$ cat config.mk
export PLATFORM = ihp-sg13g2
export DESIGN_NAME = barrel_shifter_pipe
export DESIGN_NICKNAME = d
export VERILOG_FILES = /design/src/rtl/barrel_pkg.sv /design/src/rtl/barrel_stage.sv /design/src/rtl/barrel_shifter_pipe.sv
export SDC_FILE = /design/constraint.sdc
export NUM_CORES = 1
export LEC_CHECK = 0
export ABC_AREA = 0
export BUFFER_PORTS_ARGS = -buffer_cell sg13g2_buf_1
export CAP_MARGIN = 20
export CELL_PAD_IN_SITES_DETAIL_PLACEMENT = 0
export CELL_PAD_IN_SITES_GLOBAL_PLACEMENT = 1
export CORE_MARGIN = 20
export CORE_UTILIZATION = 44
export CTS_CLUSTER_DIAMETER = 50
export CTS_CLUSTER_SIZE = 4
export DETAILED_ROUTE_END_ITERATION = 8
export HOLD_SLACK_MARGIN = 0.02
export PLACE_DENSITY_LB_ADDON = 0.1
export SYNTH_ARGS = -nofsm -noshare
export SYNTH_HDL_FRONTEND = slang
export SYNTH_SLANG_ARGS = --single-unit
$ cat constraint.sdc
create_clock -name clk -period 1 [get_ports clk]
set_input_delay 0.1 -clock clk [delete_from_list [all_inputs] [get_ports clk]]
set_output_delay 0.1 -clock clk [all_outputs]
set_load 0.02 [all_outputs]
$ cat src/rtl/barrel_pkg.sv
// Shared definitions for the pipelined barrel shifter.
//   barrel_mode_e      shift/rotate mode encodings (5-7 are reserved)
//   is_reserved_mode() true for any encoding outside the defined modes
package barrel_pkg;

    typedef enum logic [2:0] {
        MODE_LSL = 3'd0,
        MODE_LSR = 3'd1,
        MODE_ASR = 3'd2,
        MODE_ROL = 3'd3,
        MODE_ROR = 3'd4
    } barrel_mode_e;

    function automatic logic is_reserved_mode(input logic [2:0] mode);
        return mode > 3'(MODE_ROR);
    endfunction

endpackage

$ cat src/rtl/barrel_stage.sv
// One register stage of the barrel shifter pipeline.
// Applies a shift/rotate by 2^STAGE_IDX when amt_i[STAGE_IDX] is set and
// registers the result together with the sideband fields.
// Ports:
//   clk, rst_n                       clock, async active-low reset
//   valid_i/ready_o                  upstream handshake
//   data_i, amt_i, mode_i, tag_i, err_i   beat fields from the previous stage
//   valid_o/ready_i                  downstream handshake
//   data_o, amt_o, mode_o, tag_o, err_o   registered beat fields
module barrel_stage
    import barrel_pkg::*;
#(
    parameter int WIDTH     = 32,
    parameter int STAGE_IDX = 0,
    parameter int TAG_W     = 4
) (
    input  logic                     clk,
    input  logic                     rst_n,
    input  logic                     valid_i,
    output logic                     ready_o,
    input  logic [WIDTH-1:0]         data_i,
    input  logic [$clog2(WIDTH)-1:0] amt_i,
    input  logic [2:0]               mode_i,
    input  logic [TAG_W-1:0]         tag_i,
    input  logic                     err_i,
    output logic                     valid_o,
    input  logic                     ready_i,
    output logic [WIDTH-1:0]         data_o,
    output logic [$clog2(WIDTH)-1:0] amt_o,
    output logic [2:0]               mode_o,
    output logic [TAG_W-1:0]         tag_o,
    output logic                     err_o
);

    localparam int SHW = $clog2(WIDTH);
    localparam int D   = 1 << STAGE_IDX;

    logic             valid_q;
    logic [WIDTH-1:0] data_q, data_d;
    logic [SHW-1:0]   amt_q;
    logic [2:0]       mode_q;
    logic [TAG_W-1:0] tag_q;
    logic             err_q;
    logic             load;

    // An empty stage always accepts, so bubbles never stall the stage behind it.
    assign load    = !valid_q || ready_i;
    assign ready_o = load;

    always_comb begin
        data_d = data_i;
        if (amt_i[STAGE_IDX] && !err_i) begin
            case (mode_i)
                MODE_LSL: data_d = {data_i[WIDTH-1-D:0], {D{1'b0}}};
                MODE_LSR: data_d = {{D{1'b0}}, data_i[WIDTH-1:D]};
                MODE_ASR: data_d = {{D{data_i[WIDTH-1]}}, data_i[WIDTH-1:D]};
                MODE_ROL: data_d = {data_i[WIDTH-1-D:0], data_i[WIDTH-1:WIDTH-D]};
                MODE_ROR: data_d = {data_i[D-1:0], data_i[WIDTH-1:D]};
                default:  data_d = data_i;
            endcase
        end
    end

    always_ff @(posedge clk or negedge rst_n) begin
        if (!rst_n) begin
            valid_q <= 1'b0;
            data_q  <= '0;
            amt_q   <= '0;
            mode_q  <= '0;
            tag_q   <= '0;
            err_q   <= 1'b0;
        end else if (load) begin
            valid_q <= valid_i;
            // Payload only moves with a real beat so idle slots do not toggle.
            if (valid_i) begin
                data_q <= data_d;
                amt_q  <= amt_i;
                mode_q <= mode_i;
                tag_q  <= tag_i;
                err_q  <= err_i;
            end
        end
    end

    assign valid_o = valid_q;
    assign data_o  = data_q;
    assign amt_o   = amt_q;
    assign mode_o  = mode_q;
    assign tag_o   = tag_q;
    assign err_o   = err_q;

endmodule

$ cat src/rtl/barrel_shifter_pipe.sv
// Pipelined barrel shifter: log2(WIDTH) registered stages, stage k shifts by
// 2^k when bit k of the amount is set. Valid/ready on both sides, TAG sideband.
// Ports:
//   clk, rst_n                     clock, async active-low reset
//   in_valid/in_ready              input handshake
//   in_data, in_amt, in_mode, in_tag   operand, amount, mode (0-4, 5-7 reserved), tag
//   out_valid/out_ready            output handshake
//   out_data, out_tag              result and its tag
//   out_zero                       out_data == 0 (only while out_valid)
//   out_err                        beat carried a reserved mode
module barrel_shifter_pipe
    import barrel_pkg::*;
#(
    parameter int WIDTH = 32,
    parameter int TAG_W = 4
) (
    input  logic                     clk,
    input  logic                     rst_n,
    input  logic                     in_valid,
    output logic                     in_ready,
    input  logic [WIDTH-1:0]         in_data,
    input  logic [$clog2(WIDTH)-1:0] in_amt,
    input  logic [2:0]               in_mode,
    input  logic [TAG_W-1:0]         in_tag,
    output logic                     out_valid,
    input  logic                     out_ready,
    output logic [WIDTH-1:0]         out_data,
    output logic [TAG_W-1:0]         out_tag,
    output logic                     out_zero,
    output logic                     out_err
);

    localparam int SHW = $clog2(WIDTH);

    // Index 0 is the pipeline input; index k+1 is the output of stage k.
    logic [SHW:0]     vld;
    logic [SHW:0]     rdy;
    logic [SHW:0]     err;
    logic [WIDTH-1:0] dat [SHW+1];
    logic [SHW-1:0]   amt [SHW+1];
    logic [2:0]       mod [SHW+1];
    logic [TAG_W-1:0] tag [SHW+1];

    assign vld[0] = in_valid;
    assign dat[0] = in_data;
    assign amt[0] = in_amt;
    assign mod[0] = in_mode;
    assign tag[0] = in_tag;
    assign err[0] = is_reserved_mode(in_mode);

    assign rdy[SHW] = out_ready;
    assign in_ready = rdy[0];

    for (genvar k = 0; k < SHW; k++) begin : g_stage
        barrel_stage #(
            .WIDTH     (WIDTH),
            .STAGE_IDX (k),
            .TAG_W     (TAG_W)
        ) u_stage (
            .clk     (clk),
            .rst_n   (rst_n),
            .valid_i (vld[k]),
            .ready_o (rdy[k]),
            .data_i  (dat[k]),
            .amt_i   (amt[k]),
            .mode_i  (mod[k]),
            .tag_i   (tag[k]),
            .err_i   (err[k]),
            .valid_o (vld[k+1]),
            .ready_i (rdy[k+1]),
            .data_o  (dat[k+1]),
            .amt_o   (amt[k+1]),
            .mode_o  (mod[k+1]),
            .tag_o   (tag[k+1]),
            .err_o   (err[k+1])
        );
    end

    // Amount and mode are fully consumed by the last stage.
    logic unused_tail;
    assign unused_tail = ^{amt[SHW], mod[SHW]};

    assign out_valid = vld[SHW];
    assign out_data  = dat[SHW];
    assign out_tag   = tag[SHW];
    assign out_err   = err[SHW];
    assign out_zero  = vld[SHW] && (dat[SHW] == '0);

endmodule
$ cat ihp-sg13g2_excerpts/config.mk
# From ihp-sg13g2/config.mk (excerpt)
# The design's config.mk overrides what is set with ?=.
export DONT_USE_CELLS += \
sg13g2_lgcp_1 \
sg13g2_sighold \
sg13g2_slgcp_1 \
sg13g2_dfrbp_2
export CORE_MARGIN ?= 17.5
export PLACE_DENSITY ?= 0.65
export MIN_ROUTING_LAYER    ?= Metal2
export MAX_ROUTING_LAYER    ?= Metal5
$ cat ihp-sg13g2_excerpts/tech.lef
# From ihp-sg13g2/lef/sg13g2_tech.lef (excerpt)
LAYER Metal2
  TYPE ROUTING ;
  DIRECTION VERTICAL ;
  PITCH 0.48 ;
  WIDTH 0.20 ;
END Metal2
LAYER Metal3
  TYPE ROUTING ;
  DIRECTION HORIZONTAL ;
  PITCH 0.42 ;
  WIDTH 0.20 ;
END Metal3
LAYER Metal4
  TYPE ROUTING ;
  DIRECTION VERTICAL ;
  PITCH 0.48 ;
  WIDTH 0.20 ;
END Metal4
LAYER Metal5
  TYPE ROUTING ;
  DIRECTION HORIZONTAL ;
  PITCH 0.42 ;
  WIDTH 0.20 ;
END Metal5
# From ihp-sg13g2/lef/sg13g2_stdcell.lef (excerpt)
SITE CoreSite
  CLASS CORE ;
  SIZE 0.48 BY 3.78 ;
END CoreSite
$ cat ihp-sg13g2_excerpts/setRC.tcl
# From ihp-sg13g2/setRC.tcl (excerpt)
# Resistance in kohm and capacitance in pF, per um of wire. Final timing uses extracted values instead.
set_layer_rc -layer Metal2 -resistance 2.53519E-03 -capacitance 1.69121E-04
set_layer_rc -layer Metal3 -resistance 1.54329E-03 -capacitance 1.82832E-04
set_layer_rc -layer Metal4 -resistance 6.31424E-04 -capacitance 1.66454E-04
set_layer_rc -layer Metal5 -resistance 6.84051E-04 -capacitance 8.57431E-05
set_wire_rc -signal -resistance 2.07259E-03 -capacitance 1.73072E-04
set_wire_rc -clock -resistance 2.48603E-03 -capacitance 1.44812E-04
$ cat ihp-sg13g2_excerpts/cells.lib
/* Parts of the Liberty data used for synthesis and timing (excerpt, values as in the source).
   Cells: for some kinds of gate, the type with the most total area after synthesis of run 1. Some
   cells of the worst setup path after synthesis of run 1 are included. Some of that path's arcs
   have their delay table, with only the index points near the path's slews and loads. Where several
   tables fit an arc's edges, the slowest sets its delay; tables that set no delay on this path are
   left out. The other tables are samples, cut to their first index points. Other cells, attributes
   and tables are omitted. */
/* ihp-sg13g2/lib/sg13g2_stdcell_typ_1p20V_25C.lib */
library (sg13g2_stdcell_typ_1p20V_25C) {
  delay_model : table_lookup;
  capacitive_load_unit (1,pf);
  leakage_power_unit : "1pW";
  time_unit : "1ns";
  voltage_unit : "1V";
  input_threshold_pct_fall : 50;
  input_threshold_pct_rise : 50;
  nom_temperature : 25;
  nom_voltage : 1.2;
  output_threshold_pct_fall : 50;
  output_threshold_pct_rise : 50;
  slew_lower_threshold_pct_fall : 20;
  slew_lower_threshold_pct_rise : 20;
  slew_upper_threshold_pct_fall : 80;
  slew_upper_threshold_pct_rise : 80;
  operating_conditions (sg13g2_stdcell_typ_1p20V_25C) {
    process : 1;
    temperature : 25;
    voltage : 1.2;
  }
  power_lut_template (POWER_7x7ds1) {
    variable_1 : input_transition_time;
    variable_2 : total_output_net_capacitance;
  }
  lu_table_template (TIMING_DELAY_7x7ds1) {
    variable_1 : input_net_transition;
    variable_2 : total_output_net_capacitance;
  }
  power_lut_template (passive_POWER_7x1ds1) {
    variable_1 : input_transition_time;
  }
  cell (sg13g2_and2_1) {
    area : 9.072;
    pin (X) {
      direction : "output";
      function : "(A*B)";
      timing () {
        related_pin : "B";
        timing_sense : positive_unate;
        timing_type : combinational;
        cell_fall (TIMING_DELAY_7x7ds1) {
          index_1 ("0.0186, 0.0966, 0.174");
          index_2 ("0.001, 0.0234");
          values ( \
            "0.0614448, 0.117965", \
            "0.0973659, 0.155017", \
            "0.120862, 0.179861" \
          );
        }
      }
    }
    pin (A) {
      direction : "input";
      capacitance : 0.00254256;
    }
    pin (B) {
      direction : "input";
      capacitance : 0.00253612;
    }
  }
  cell (sg13g2_buf_8) {
    area : 23.5872;
    pin (X) {
      direction : "output";
      function : "A";
      timing () {
        related_pin : "A";
        timing_sense : positive_unate;
        timing_type : combinational;
        cell_fall (TIMING_DELAY_7x7ds1) {
          index_1 ("0.0186, 0.0966");
          index_2 ("0.001, 0.1872");
          values ( \
            "0.0630408, 0.128584", \
            "0.100198, 0.166951" \
          );
        }
      }
    }
    pin (A) {
      direction : "input";
      capacitance : 0.00856578;
    }
  }
  cell (sg13g2_dfrbpq_1) {
    area : 48.9888;
    cell_leakage_power : 510.516;
    pin (Q) {
      direction : "output";
      function : "IQ";
      timing () {
        related_pin : "CLK";
        timing_sense : non_unate;
        timing_type : rising_edge;
        cell_rise (TIMING_DELAY_7x7ds1) {
          index_1 ("0.0186, 0.0966");
          index_2 ("0.0234, 0.039");
          values ( \
            "0.221556, 0.264872", \
            "0.259702, 0.303134" \
          );
        }
      }
    }
    pin (CLK) {
      direction : "input";
      capacitance : 0.00276968;
      internal_power () {
        rise_power (passive_POWER_7x1ds1) {
          index_1 ("0.0186, 0.0966");
          values ( \
            "0.0110468, 0.0106605" \
          );
        }
      }
    }
    pin (D) {
      direction : "input";
      capacitance : 0.00141962;
    }
    pin (RESET_B) {
      direction : "input";
      capacitance : 0.00508666;
    }
    ff (IQ,IQN) {
      clear : "RESET_B'";
      clocked_on : "CLK";
      next_state : "D";
    }
  }
  cell (sg13g2_mux2_1) {
    area : 18.144;
    cell_leakage_power : 246.339;
    pin (X) {
      direction : "output";
      function : "(!S*A0)+(S*A1)";
      timing () {
        related_pin : "S";
        timing_sense : negative_unate;
        timing_type : combinational;
        when : "(A0 * !A1)";
        cell_rise (TIMING_DELAY_7x7ds1) {
          index_1 ("0.0186, 0.0966");
          index_2 ("0.001, 0.0234, 0.039");
          values ( \
            "0.115562, 0.184804, 0.228487", \
            "0.148863, 0.218209, 0.261906" \
          );
        }
      }
    }
    pin (A0) {
      direction : "input";
      capacitance : 0.00278055;
    }
    pin (A1) {
      direction : "input";
      capacitance : 0.00288461;
    }
    pin (S) {
      direction : "input";
      capacitance : 0.00505031;
    }
  }
  cell (sg13g2_nand3b_1) {
    area : 12.7008;
    pin (Y) {
      direction : "output";
      function : "!(!A_N*B*C)";
      timing () {
        related_pin : "C";
        timing_sense : negative_unate;
        timing_type : combinational;
        cell_fall (TIMING_DELAY_7x7ds1) {
          index_1 ("0.0966, 0.174");
          index_2 ("0.001, 0.0234, 0.039");
          values ( \
            "0.0852217, 0.226951, 0.320666", \
            "0.10193, 0.253028, 0.347963" \
          );
        }
      }
    }
    pin (A_N) {
      direction : "input";
      capacitance : 0.00222256;
    }
    pin (B) {
      direction : "input";
      capacitance : 0.00297309;
    }
    pin (C) {
      direction : "input";
      capacitance : 0.00298984;
    }
  }
  cell (sg13g2_o21ai_1) {
    area : 9.072;
    cell_leakage_power : 126.64;
    pin (Y) {
      direction : "output";
      function : "!((A1+A2)*B1)";
      internal_power () {
        related_pin : "B1";
        rise_power (POWER_7x7ds1) {
          index_1 ("0.0186, 0.0966, 0.174");
          index_2 ("0.001, 0.0234, 0.039");
          values ( \
            "0.00172614, 0.00224959, 0.00224182", \
            "0.00156982, 0.00200902, 0.00204874", \
            "0.00172095, 0.00186158, 0.00200056" \
          );
        }
      }
    }
    pin (A1) {
      direction : "input";
      capacitance : 0.00337155;
    }
    pin (A2) {
      direction : "input";
      capacitance : 0.0033406;
    }
    pin (B1) {
      direction : "input";
      capacitance : 0.00320963;
    }
  }
  cell (sg13g2_or3_1) {
    area : 12.7008;
    pin (X) {
      direction : "output";
      function : "(A+B+C)";
      timing () {
        related_pin : "B";
        timing_sense : positive_unate;
        timing_type : combinational;
        cell_fall (TIMING_DELAY_7x7ds1) {
          index_1 ("0.0186, 0.0966");
          index_2 ("0.001, 0.0234");
          values ( \
            "0.128107, 0.203094", \
            "0.156272, 0.231527" \
          );
        }
      }
    }
    pin (A) {
      direction : "input";
      capacitance : 0.00259423;
    }
    pin (B) {
      direction : "input";
      capacitance : 0.00252763;
    }
    pin (C) {
      direction : "input";
      capacitance : 0.00240308;
    }
  }
}
* Word-level counts from Yosys, hierarchy flattened
Cells that the tools add are included.
** Cells by class
- Reduce and logical (&&, ||, !) cells :: 33
- Mux-type cells :: 10
- Order comparisons :: 1
- Equality and inequality tests :: 20
** Operators by type and width (count)
- 32-bit case mux with 5 select lines :: 4
- 32-bit 2-to-1 mux :: 5
- 32-bit case mux with 4 select lines :: 1
- 32-bit zero test :: 1
- 3-bit by 2-bit == test with 1-bit output, second input constant :: 10
- 3-bit by 1-bit == test with 1-bit output, second input constant :: 5
- 3-bit == test, second input constant :: 5
- 3-bit zero test :: 5
- 1-bit zero test :: 10
- 2-bit AND reduction :: 5
- 1-bit logical AND :: 6
- 1-bit logical OR :: 5
- 3-bit > comparator, second input constant :: 1
- 2-bit OR reduction :: 1
** Storage, ports and cells
- Input port bits :: 48
- Register bits after elaboration :: 222
- Logic and storage cells :: 92
- Output and inout bits :: 40

* Depth between registers and ports, before layout
Gate-level depths: netlist of run 1.
- Depth in word-level cells :: 7
- Depth in mapped cells :: 9
- Depth with buffers taken out :: 5

* Modules after synthesis
From an unflattened synthesis of run 1, not the netlist that was laid out.
** Unflattened totals
- Cells, all modules :: 1810
- Area total of the unflattened synthesis :: 30914.6 sq um
** Modules (own cells, without submodules)
- barrel_stage (g_stage[1].u_stage) :: instances 1, sequential area each 2253.5 sq um, area each 7891.3 sq um, cells each 454
- barrel_stage (g_stage[2].u_stage) :: instances 1, sequential area each 2253.5 sq um, area each 7138.3 sq um, cells each 438
- barrel_stage (g_stage[3].u_stage) :: instances 1, sequential area each 2253.5 sq um, area each 6655.1 sq um, cells each 398
- barrel_stage (g_stage[0].u_stage) :: instances 1, sequential area each 2253.5 sq um, area each 5112.9 sq um, cells each 299
- barrel_stage (g_stage[4].u_stage) :: instances 1, sequential area each 2253.5 sq um, area each 3921.0 sq um, cells each 205
- barrel_shifter_pipe :: instances 1, sequential area each 0.0 sq um, area each 196.0 sq um, cells each 16

* Worst setup path after synthesis of run 1
Ideal clock, no wire load.
- Path kind :: reg-to-reg
- Start point :: register g_stage[4].u_stage.valid_q
- End point :: register g_stage[0].u_stage.mode_q[2]
- Buffers on the path :: 4
- Arrival time :: 1048 ps
- Data required time :: 882 ps
- Cell stages (with the launch flop) :: 9
- Clock period less this slack :: 1166 ps
- Library setup time :: 118 ps
- Setup slack :: -166 ps
- Cells stage by stage :: dfrbpq_1 nand3b_1 buf_4 or3_1 buf_4 and2_1 buf_4 buf_8 mux2_1
** Between the ends
- Cells in the longest elaborated chain, start to end :: 7
** Ends and longest elaborated chain
- start, declared :: line barrel_stage.sv:38 : logic valid_q;
- start signal, assigned :: line barrel_stage.sv:73 : valid_q <= valid_i;
- 1-bit zero test :: line barrel_stage.sv:47 : assign load = !valid_q || ready_i;
- 1-bit logical OR (5 in series) :: line barrel_stage.sv:47
- named net in_ready :: line barrel_shifter_pipe.sv:20 : output logic in_ready,
- 2-bit AND reduction (no source line)
- end signal, assigned :: line barrel_stage.sv:78 : mode_q <= mode_i;
- end, declared :: line barrel_stage.sv:41 : logic [2:0] mode_q;
The timed path passes the listed nets, and every way through them passes these cells.
A chain may end at the register's enable or synchronous reset.

* Worst setup path after layout of run 1
- Start point :: register g_stage[3].u_stage.valid_q
- End point :: register g_stage[2].u_stage.amt_q[4]
** Between the ends
- Cells in the longest elaborated chain, start to end :: 4
** Ends and longest elaborated chain
- start, declared :: line barrel_stage.sv:38
- start signal, assigned :: line barrel_stage.sv:73
- 1-bit zero test :: line barrel_stage.sv:47
- 1-bit logical OR (2 in series) :: line barrel_stage.sv:47
- 2-bit AND reduction (no source line)
- end signal, assigned :: line barrel_stage.sv:77 : amt_q <= amt_i;
- end, declared :: line barrel_stage.sv:40 : logic [SHW-1:0] amt_q;
No other way between the ends.

* Use of the excerpt's cells after synthesis of run 1
** Cells by type
- dfrbpq_1 :: count 212, area 10385.6 sq um
- o21ai_1 :: count 240, area 2177.3 sq um
- mux2_1 :: count 93, area 1687.4 sq um
- buf_8 :: count 14, area 330.2 sq um
- and2_1 :: count 24, area 217.7 sq um
- or3_1 :: count 3, area 38.1 sq um
- nand3b_1 :: count 2, area 25.4 sq um
- types not in the excerpt (27) :: count 941, area 8752.5 sq um
- total :: count 1529, area 23614.2 sq um

* Slew, load and delay along the worst setup path after synthesis of run 1
Ideal clock, no wire load.
** Launch
- Path kind :: reg-to-reg
- Launch clock arrival :: 0.0000 ns
** Arcs
- dfrbpq_1 :: timing arc CLK->Q, transitions rise->rise, slew at the input 0.0000 ns, output load 0.0292 pF, cell delay 0.2285 ns, arrival at the output 0.2285 ns
- nand3b_1 :: timing arc C->Y, transitions rise->fall, slew at the input 0.1262 ns, output load 0.0036 pF, cell delay 0.1081 ns, arrival at the output 0.3366 ns
- buf_4 :: timing arc A->X, transitions fall->fall, slew at the input 0.0641 ns, output load 0.0211 pF, cell delay 0.0983 ns, arrival at the output 0.4349 ns
- or3_1 :: timing arc B->X, transitions fall->fall, slew at the input 0.0324 ns, output load 0.0036 pF, cell delay 0.1416 ns, arrival at the output 0.5766 ns
- buf_4 :: timing arc A->X, transitions fall->fall, slew at the input 0.0362 ns, output load 0.0282 pF, cell delay 0.0899 ns, arrival at the output 0.6664 ns
- and2_1 :: timing arc B->X, transitions fall->fall, slew at the input 0.0367 ns, output load 0.0036 pF, cell delay 0.0762 ns, arrival at the output 0.7426 ns
- buf_4 :: timing arc A->X, transitions fall->fall, slew at the input 0.0232 ns, output load 0.0368 pF, cell delay 0.0895 ns, arrival at the output 0.8321 ns
- buf_8 :: timing arc A->X, transitions fall->fall, slew at the input 0.0425 ns, output load 0.0500 pF, cell delay 0.0918 ns, arrival at the output 0.9240 ns
- mux2_1 :: timing arc S->X, transitions fall->rise, slew at the input 0.0348 ns, output load 0.0014 pF, cell delay 0.1237 ns, arrival at the output 1.0477 ns
** End of the path
- Arrival time :: 1.0477 ns
- Data required time :: 0.8816 ns
- Setup slack :: -0.1661 ns

==> results_dict.tcl, run 1 <==
set metrics [dict create \
    status "finished, violations left" \
    violations "setup timing" \
    final_cell_count_no_fill 2010 \
    min_path_cells 3 \
    fillers 2608 \
    clockBufferDepth 3 \
    rows 60 \
    critical_path_class "register to register" \
    nets 2048 \
    drtAntennaViolNets 0 \
    drc 0 \
    r2r_slack_ps -280 \
    start_kind "register" \
    r2r_cells 9 \
    yosys.cell_types.count 34 \
    port_buffers 87 \
    required_ps 1200 \
    clock_latency_ps 330 \
    skew_ps 13.26 \
    worst_pin_slew_ps 308.6 \
    dr.pass1.iters 4 \
    clockRootBuffer "buf_8" \
    syn2layout_area_growth_pct 39.86 \
    multi_input_area_mm2 0.01105 \
    drt_iter0_drc 728 \
    hp-class "input port to register" \
    synth_cells 1529 \
    syn_area_per_cell_um2 15.45 \
    worst_hold_slack_ps 49.06 \
    swShare_pct 29.33 \
    yosysSeqAreaShare_pct 43.98 \
    die-area_mm2 0.07381 \
    fin_crit_ps 1283 \
    seqCellArea_mm2 0.01040 \
    slew_headroom_pct 87.69 \
    fin_ws_ps -283.1 \
    cts_tree "done" \
    grt_pass1_vias 12840 \
    gp_congestion 0.5128 \
    worstPathArrival_ps 1480 \
    cap_violations 0 \
    slew_violations 0 \
    wire_per_inst_um 29.53 \
    peakVddDrop_mv 32.08 \
    intPower_mw 33.43 \
    dp_hpwl_um 46440 \
    initial_utilization_pct 45.01 \
    crit_fanout 7 \
    end_kind "register" \
    die_y_um 271.7 \
    io_pins 88 \
    vias 12930 \
    synth-seq-cells 212 \
    cts.sink_count 212 \
    layout-drive-gt1-share_pct 21.34 \
    gr-total-overflow 0 \
    seqPwrFrac_pct 38.5 \
    cts_buffers 65 \
    drv_fanout 0 \
    antenna_found_initial 0 \
    via_per_inst 6.432 \
    p_leak_nw 1540 \
    ys_warn_count 1 \
    switchingPower_mw 13.87 \
    track_usage_pct 10.25 \
    p_comb_share_pct 35.9 \
    tap_cells 0 \
    period_share_pct 128.3 \
    rsz0062_at_grt "yes" \
    grt_pass1_wl_um 89140 \
    powerDensity_mw_per_mm2 1432 \
    place_inst 1869 \
    syn_nets 1577 \
    max_freq_mhz 779.3 \
    finalSetupViolations 172 \
    htree_num_levels 3 \
    clk_pin_slew_ps 20 \
    coreArea_mm2 0.05247 \
    pwr-share-clk_pct 25.6 \
    die_width_um 271.7 \
    grt_max_degree 9 \
    finalHoldViolCount 0 \
    syn_area_mm2 0.02362 \
    antenna_cells 0 \
    wl_um 59360 \
]
==> worst max-delay path: stages (launching register included) <==
cell and delay [ps]:
dfrbpq_1 180, nand3b_1 120, buf_4 120, buf_8 80
o21ai_1 160, buf_1 110, buf_1 60, buf_2 80
buf_8 80, mux2_1 150
==> area by class of cell <==
class	instances	share of cell area [%]
Sequential cell	212	31.49
Clock inverter	8	0.1538
Multi-Input combinational cell	1036	33.45
Inverter	75	1.247
Clock buffer	69	8.420
Timing Repair Buffer	610	25.24
==> cell families (layout without fill, tap and decap cells) <==
group	count (synthesis)	after routing	synth area share, %
AOI/OAI and AO/OA	549	549	24.29
xor gates and xnor gates	4	4	0.2459
buffers and inverters	281	762	10.48
DFF	212	212	43.98
muxes	93	93	7.146
and+or+nand+nor	390	390	13.86
==> flip-flops by register name, summed over array words and instances (netlist names) <==
signal and flops:
g_stage.u_stage.data_o 160, g_stage.u_stage.valid_o 5, g_stage.u_stage.amt_o 10, g_stage.u_stage.mode_o 12
g_stage.u_stage.err_o 5, g_stage.u_stage.tag_o 20
==> metrics by stage <==
stage | setup slack (ps) | total power [mW] | utilization, % | instance area, µm² | TNS, ps
finish | -283.1 | 47.30 | 62.95 | 33030 | -35720
global route | -401.2 | 49.37 | 62.95 | 33030 | -53480
CTS | -308.3 | 45.74 | 60.79 | 31900 | -32750
detailed placement | -359.5 | 32.27 | 51.86 | 27210 | -32180
global placement | -257.7 | 32.08 | 51.81 | 27180 | -31000
floorplan | -116.7 | 26.44 | - | 23870 | -7089
==> layer usage <==
metal,GRT usage [%],up-vias,routed length (µm)
Metal1,-,6586,-
Metal2,26.25,5924,31310
Metal3,15.78,419,25200
Metal4,0.05866,0,2847
Metal5,0,-,0
==> path summary, 6_finish.rpt <==
check / startpoint / endpoint
max in group asynchronous: rst_n / g_stage[1].u_stage.mode_o[1]
setup reg to reg: g_stage[3].u_stage.valid_o / g_stage[2].u_stage.amt_o[4]
setup / recovery: g_stage[3].u_stage.valid_o / g_stage[2].u_stage.amt_o[4]
min in group asynchronous: rst_n / g_stage[4].u_stage.data_o[10]
hold / removal: in_data[19] / g_stage[0].u_stage.data_o[19]
hold reg to reg: g_stage[4].u_stage.data_o[1] / g_stage[4].u_stage.data_o[1]
==> power groups by stage <==
stage | combinational, mW | clock [mW] | sequential [mW]
6_report | 17.0 | 12.1 | 18.2
3_3_place_gp | 14.0 | 0 | 18.1
3_5_place_dp | 14.1 | 0 | 18.2
5_1_grt | 18.3 | 12.5 | 18.5
4_1_cts | 15.4 | 12.2 | 18.2
2_1_floorplan | 9.36 | 0 | 17.1
==> synthesized netlist by cell type <==
cell type,n,area (µm²)
a221oi_1,86,1248
xor2_1,1,14.52
mux2_1,93,1687
nor2b_1,27,244.9
a21oi_1,93,843.7
nand3_1,36,326.6
buf_4,16,232.2
o21ai_1,240,2177
nand3b_1,2,25.40
nand2b_1,24,217.7
nor2_2,1,10.89
nor4_1,8,87.09
nand2_1,182,1321
buf_8,14,330.2
buf_16,3,136.1
inv_1,75,408.2
nor4_2,2,43.55
a22oi_1,101,1096
a21o_1,28,355.6
a21oi_2,1,14.52
nor2_1,28,203.2
nor3_1,24,217.7
buf_2,62,562.5
and3_2,1,12.70
and2_1,24,217.7
or3_1,3,38.10
and3_1,4,50.80
nor2b_2,2,25.40
or2_1,5,45.36
dfrbpq_1,212,10390
buf_1,111,805.6
nand4_1,3,32.66
nand2_2,14,152.4
xnor2_1,3,43.55
==> cells in the final DEF (no fill, tap or decap), drive strengths merged <==
master / synthesis / final
nand3b: 2 / 2
a21oi: 94 / 94
mux2: 93 / 93
or3: 3 / 3
xnor2: 3 / 3
inv: 75 / 83
nand2b: 24 / 24
nand2: 196 / 196
nand3: 36 / 36
a22oi: 101 / 101
and2: 24 / 24
nor4: 10 / 10
nand4: 3 / 3
or2: 5 / 5
buf: 206 / 653
o21ai: 240 / 240
a221oi: 86 / 86
and3: 5 / 5
a21o: 28 / 28
dlygate4sd3: 0 / 26
nor3: 24 / 24
nor2: 29 / 29
xor2: 1 / 1
dfrbpq: 212 / 212
nor2b: 29 / 29
==> repair_timing <==
item	CTS	global route
pin swaps	63	55
resized for setup	160	112
setup buffers	20	37
hold buffers	26	0
endpoints found under the hold margin	26	0
endpoints found under the setup margin	190	197
Note: power is estimated with default switching activity, not from simulation.
==> run 2: changes to the inputs <==
- CAP_MARGIN: 20 -> unset
- CORE_MARGIN: 20 -> unset
- CORE_UTILIZATION: 44 -> 45
- CTS_BUF_LIST: unset -> sg13g2_buf_2 sg13g2_buf_4 sg13g2_buf_8
==> results_dict.tcl, run 2 (same netlist as run 1, synthesis figures left out) <==
set metrics [dict create \
    skew_ps 8.433 \
    cap_violations 0 \
    powerDensity_mw_per_mm2 1335 \
    worstReg2RegEnd "g_stage[2].u_stage.data_o[17]" \
    worstSetupEndpoint "g_stage[2].u_stage.data_o[17]" \
    clockBufferDepth 3 \
    required_ps 1150 \
    grt_pass1_vias 12570 \
    cts.sink_count 212 \
    drv_fanout 0 \
    hp-class "input port to register" \
    layout_commonest_cell "buf_1" \
    tap_cells 0 \
    place_inst 1837 \
    fin_crit_ps 1356 \
    rows 60 \
    start_kind "register" \
    drc 0 \
    p_leak_nw 1550 \
    track_usage_pct 10.40 \
    seqCellArea_mm2 0.01039 \
    multi_input_area_mm2 0.01108 \
    layout-drive-gt1-share_pct 22.61 \
    wl_um 56440 \
    port_buffers 87 \
    dr.pass1.iters 5 \
    max_freq_mhz 737.6 \
    die-area_mm2 0.06975 \
    finalHoldViolCount 0 \
    min_path_cells 3 \
    final_cell_mix "buf_1, o21ai_1, dfrbpq_1" \
    r2r_slack_ps -360 \
    status "finished, violations left" \
    utilization_pct 60.26 \
    grt_max_degree 9 \
    clockRootBuffer "buf_8" \
    wire_per_inst_um 28.81 \
    peakVddDrop_mv 43.41 \
    crit_fanout 8 \
    p_total_mw 41.67 \
    drtAntennaViolNets 0 \
    syn2layout_area_growth_pct 32.20 \
    cts_tree "done" \
    die_width_um 264.1 \
    period_share_pct 135.6 \
    slowest_delay_ps 230 \
    slew_headroom_pct 89.31 \
    cp_cell_sequence "nand3b_1 -> buf_8 -> buf_16 -> o21ai_1 -> buf_8 -> buf_16 -> buf_16 -> a21oi_2 -> a22oi_1" \
    worstPathArrival_ps 1500 \
    finalSetupViolations 175 \
    vias 12700 \
    clk_pin_slew_ps 30 \
    largest_reg_flops 160 \
    nets 1991 \
    die_y_um 264.1 \
    antenna_cells 0 \
    cts_buffers 65 \
    gr-total-overflow 0 \
    rsz0062_at_grt "yes" \
    clock_latency_ps 290 \
    r2r_cells 9 \
    grt_pass1_wl_um 85460 \
    gp_congestion 0.5113 \
    fin_ws_ps -355.8 \
    initial_utilization_pct 45.58 \
    slowest_stage "nand3b_1" \
    fillers 2757 \
    final_cell_count_no_fill 1959 \
    slew_violations 0 \
    violations "setup timing" \
    via_per_inst 6.484 \
    startpoint "g_stage[3].u_stage.valid_o" \
    crit_top_cell "buf_16" \
    io_pins 88 \
    htree_num_levels 3 \
    end_kind "register" \
    dp_hpwl_um 45270 \
    coreArea_mm2 0.05182 \
    worstReg2RegStart "g_stage[3].u_stage.valid_o" \
    critical_path_class "register to register" \
    antenna_found_initial 0 \
    drt_iter0_drc 898 \
    worst_pin_slew_ps 268.0 \
]
## run 2: final cells by class
class                      instances  share of cell area (%)
multi-input combinational       1036                   35.50
sequential                       212                   33.29
timing repair buffer             553                   24.54
clock buffer                      75                   5.201
inverter                          75                   1.307
clock inverter                     8                  0.1627
## run 2: worst min path at each step
stage                                      start                       endpoint  slack [ps]
global route                         in_data[27]  g_stage[0].u_stage.data_o[27]          30
CTS                                   in_data[9]   g_stage[0].u_stage.data_o[9]          30
detailed placement  g_stage[4].u_stage.data_o[1]   g_stage[4].u_stage.data_o[1]         290
finish                                in_data[9]   g_stage[0].u_stage.data_o[9]          70
global placement    g_stage[4].u_stage.data_o[1]   g_stage[4].u_stage.data_o[1]         280
floorplan                                  rst_n    g_stage[0].u_stage.amt_o[1]         200
## run 2: power by group
part | switching, mW | internal [mW]
logic | 7.88 | 8.02
registers | 2.25 | 15.9
clock network | 2.62 | 4.97
## run 2: per-layer routing
metal | up-vias | GRT usage, % | wire length, µm
Metal5 | - | 0 | 19
Metal4 | 3 | 0.2725 | 2786
Metal3 | 406 | 14.85 | 22190
Metal2 | 5813 | 27.82 | 31440
Metal1 | 6481 | - | -
## run 2: stage by stage
stage                     TNS [ps]  hold WS, ps  worst slack (ps)  area (µm²)
after detailed placement    -43040        287.2            -319.7       27290
after global placement      -39830        283.1            -306.4       27280
after CTS                   -54450        32.40            -373.5       30330
final                       -50410        65.34            -355.8       31220
after global routing        -61380        26.69            -421.6       31220
after floorplan              -7089        196.8            -116.7       23870
## run 2: critical path, delay by kind of cell, from the launching register on
kind,cells,cell delay (ps)
AOI/OAI and AO/OA,3,270
buffers and inverters,5,540
DFF,1,180
and+or+nand+nor,1,230
## run 2: repair_timing
action,CTS,global route
setup buffers,20,14
setup endpoints to repair,203,210
hold endpoints to repair,8,0
pin swaps,27,24
gates resized for setup,118,96
hold buffers,8,0
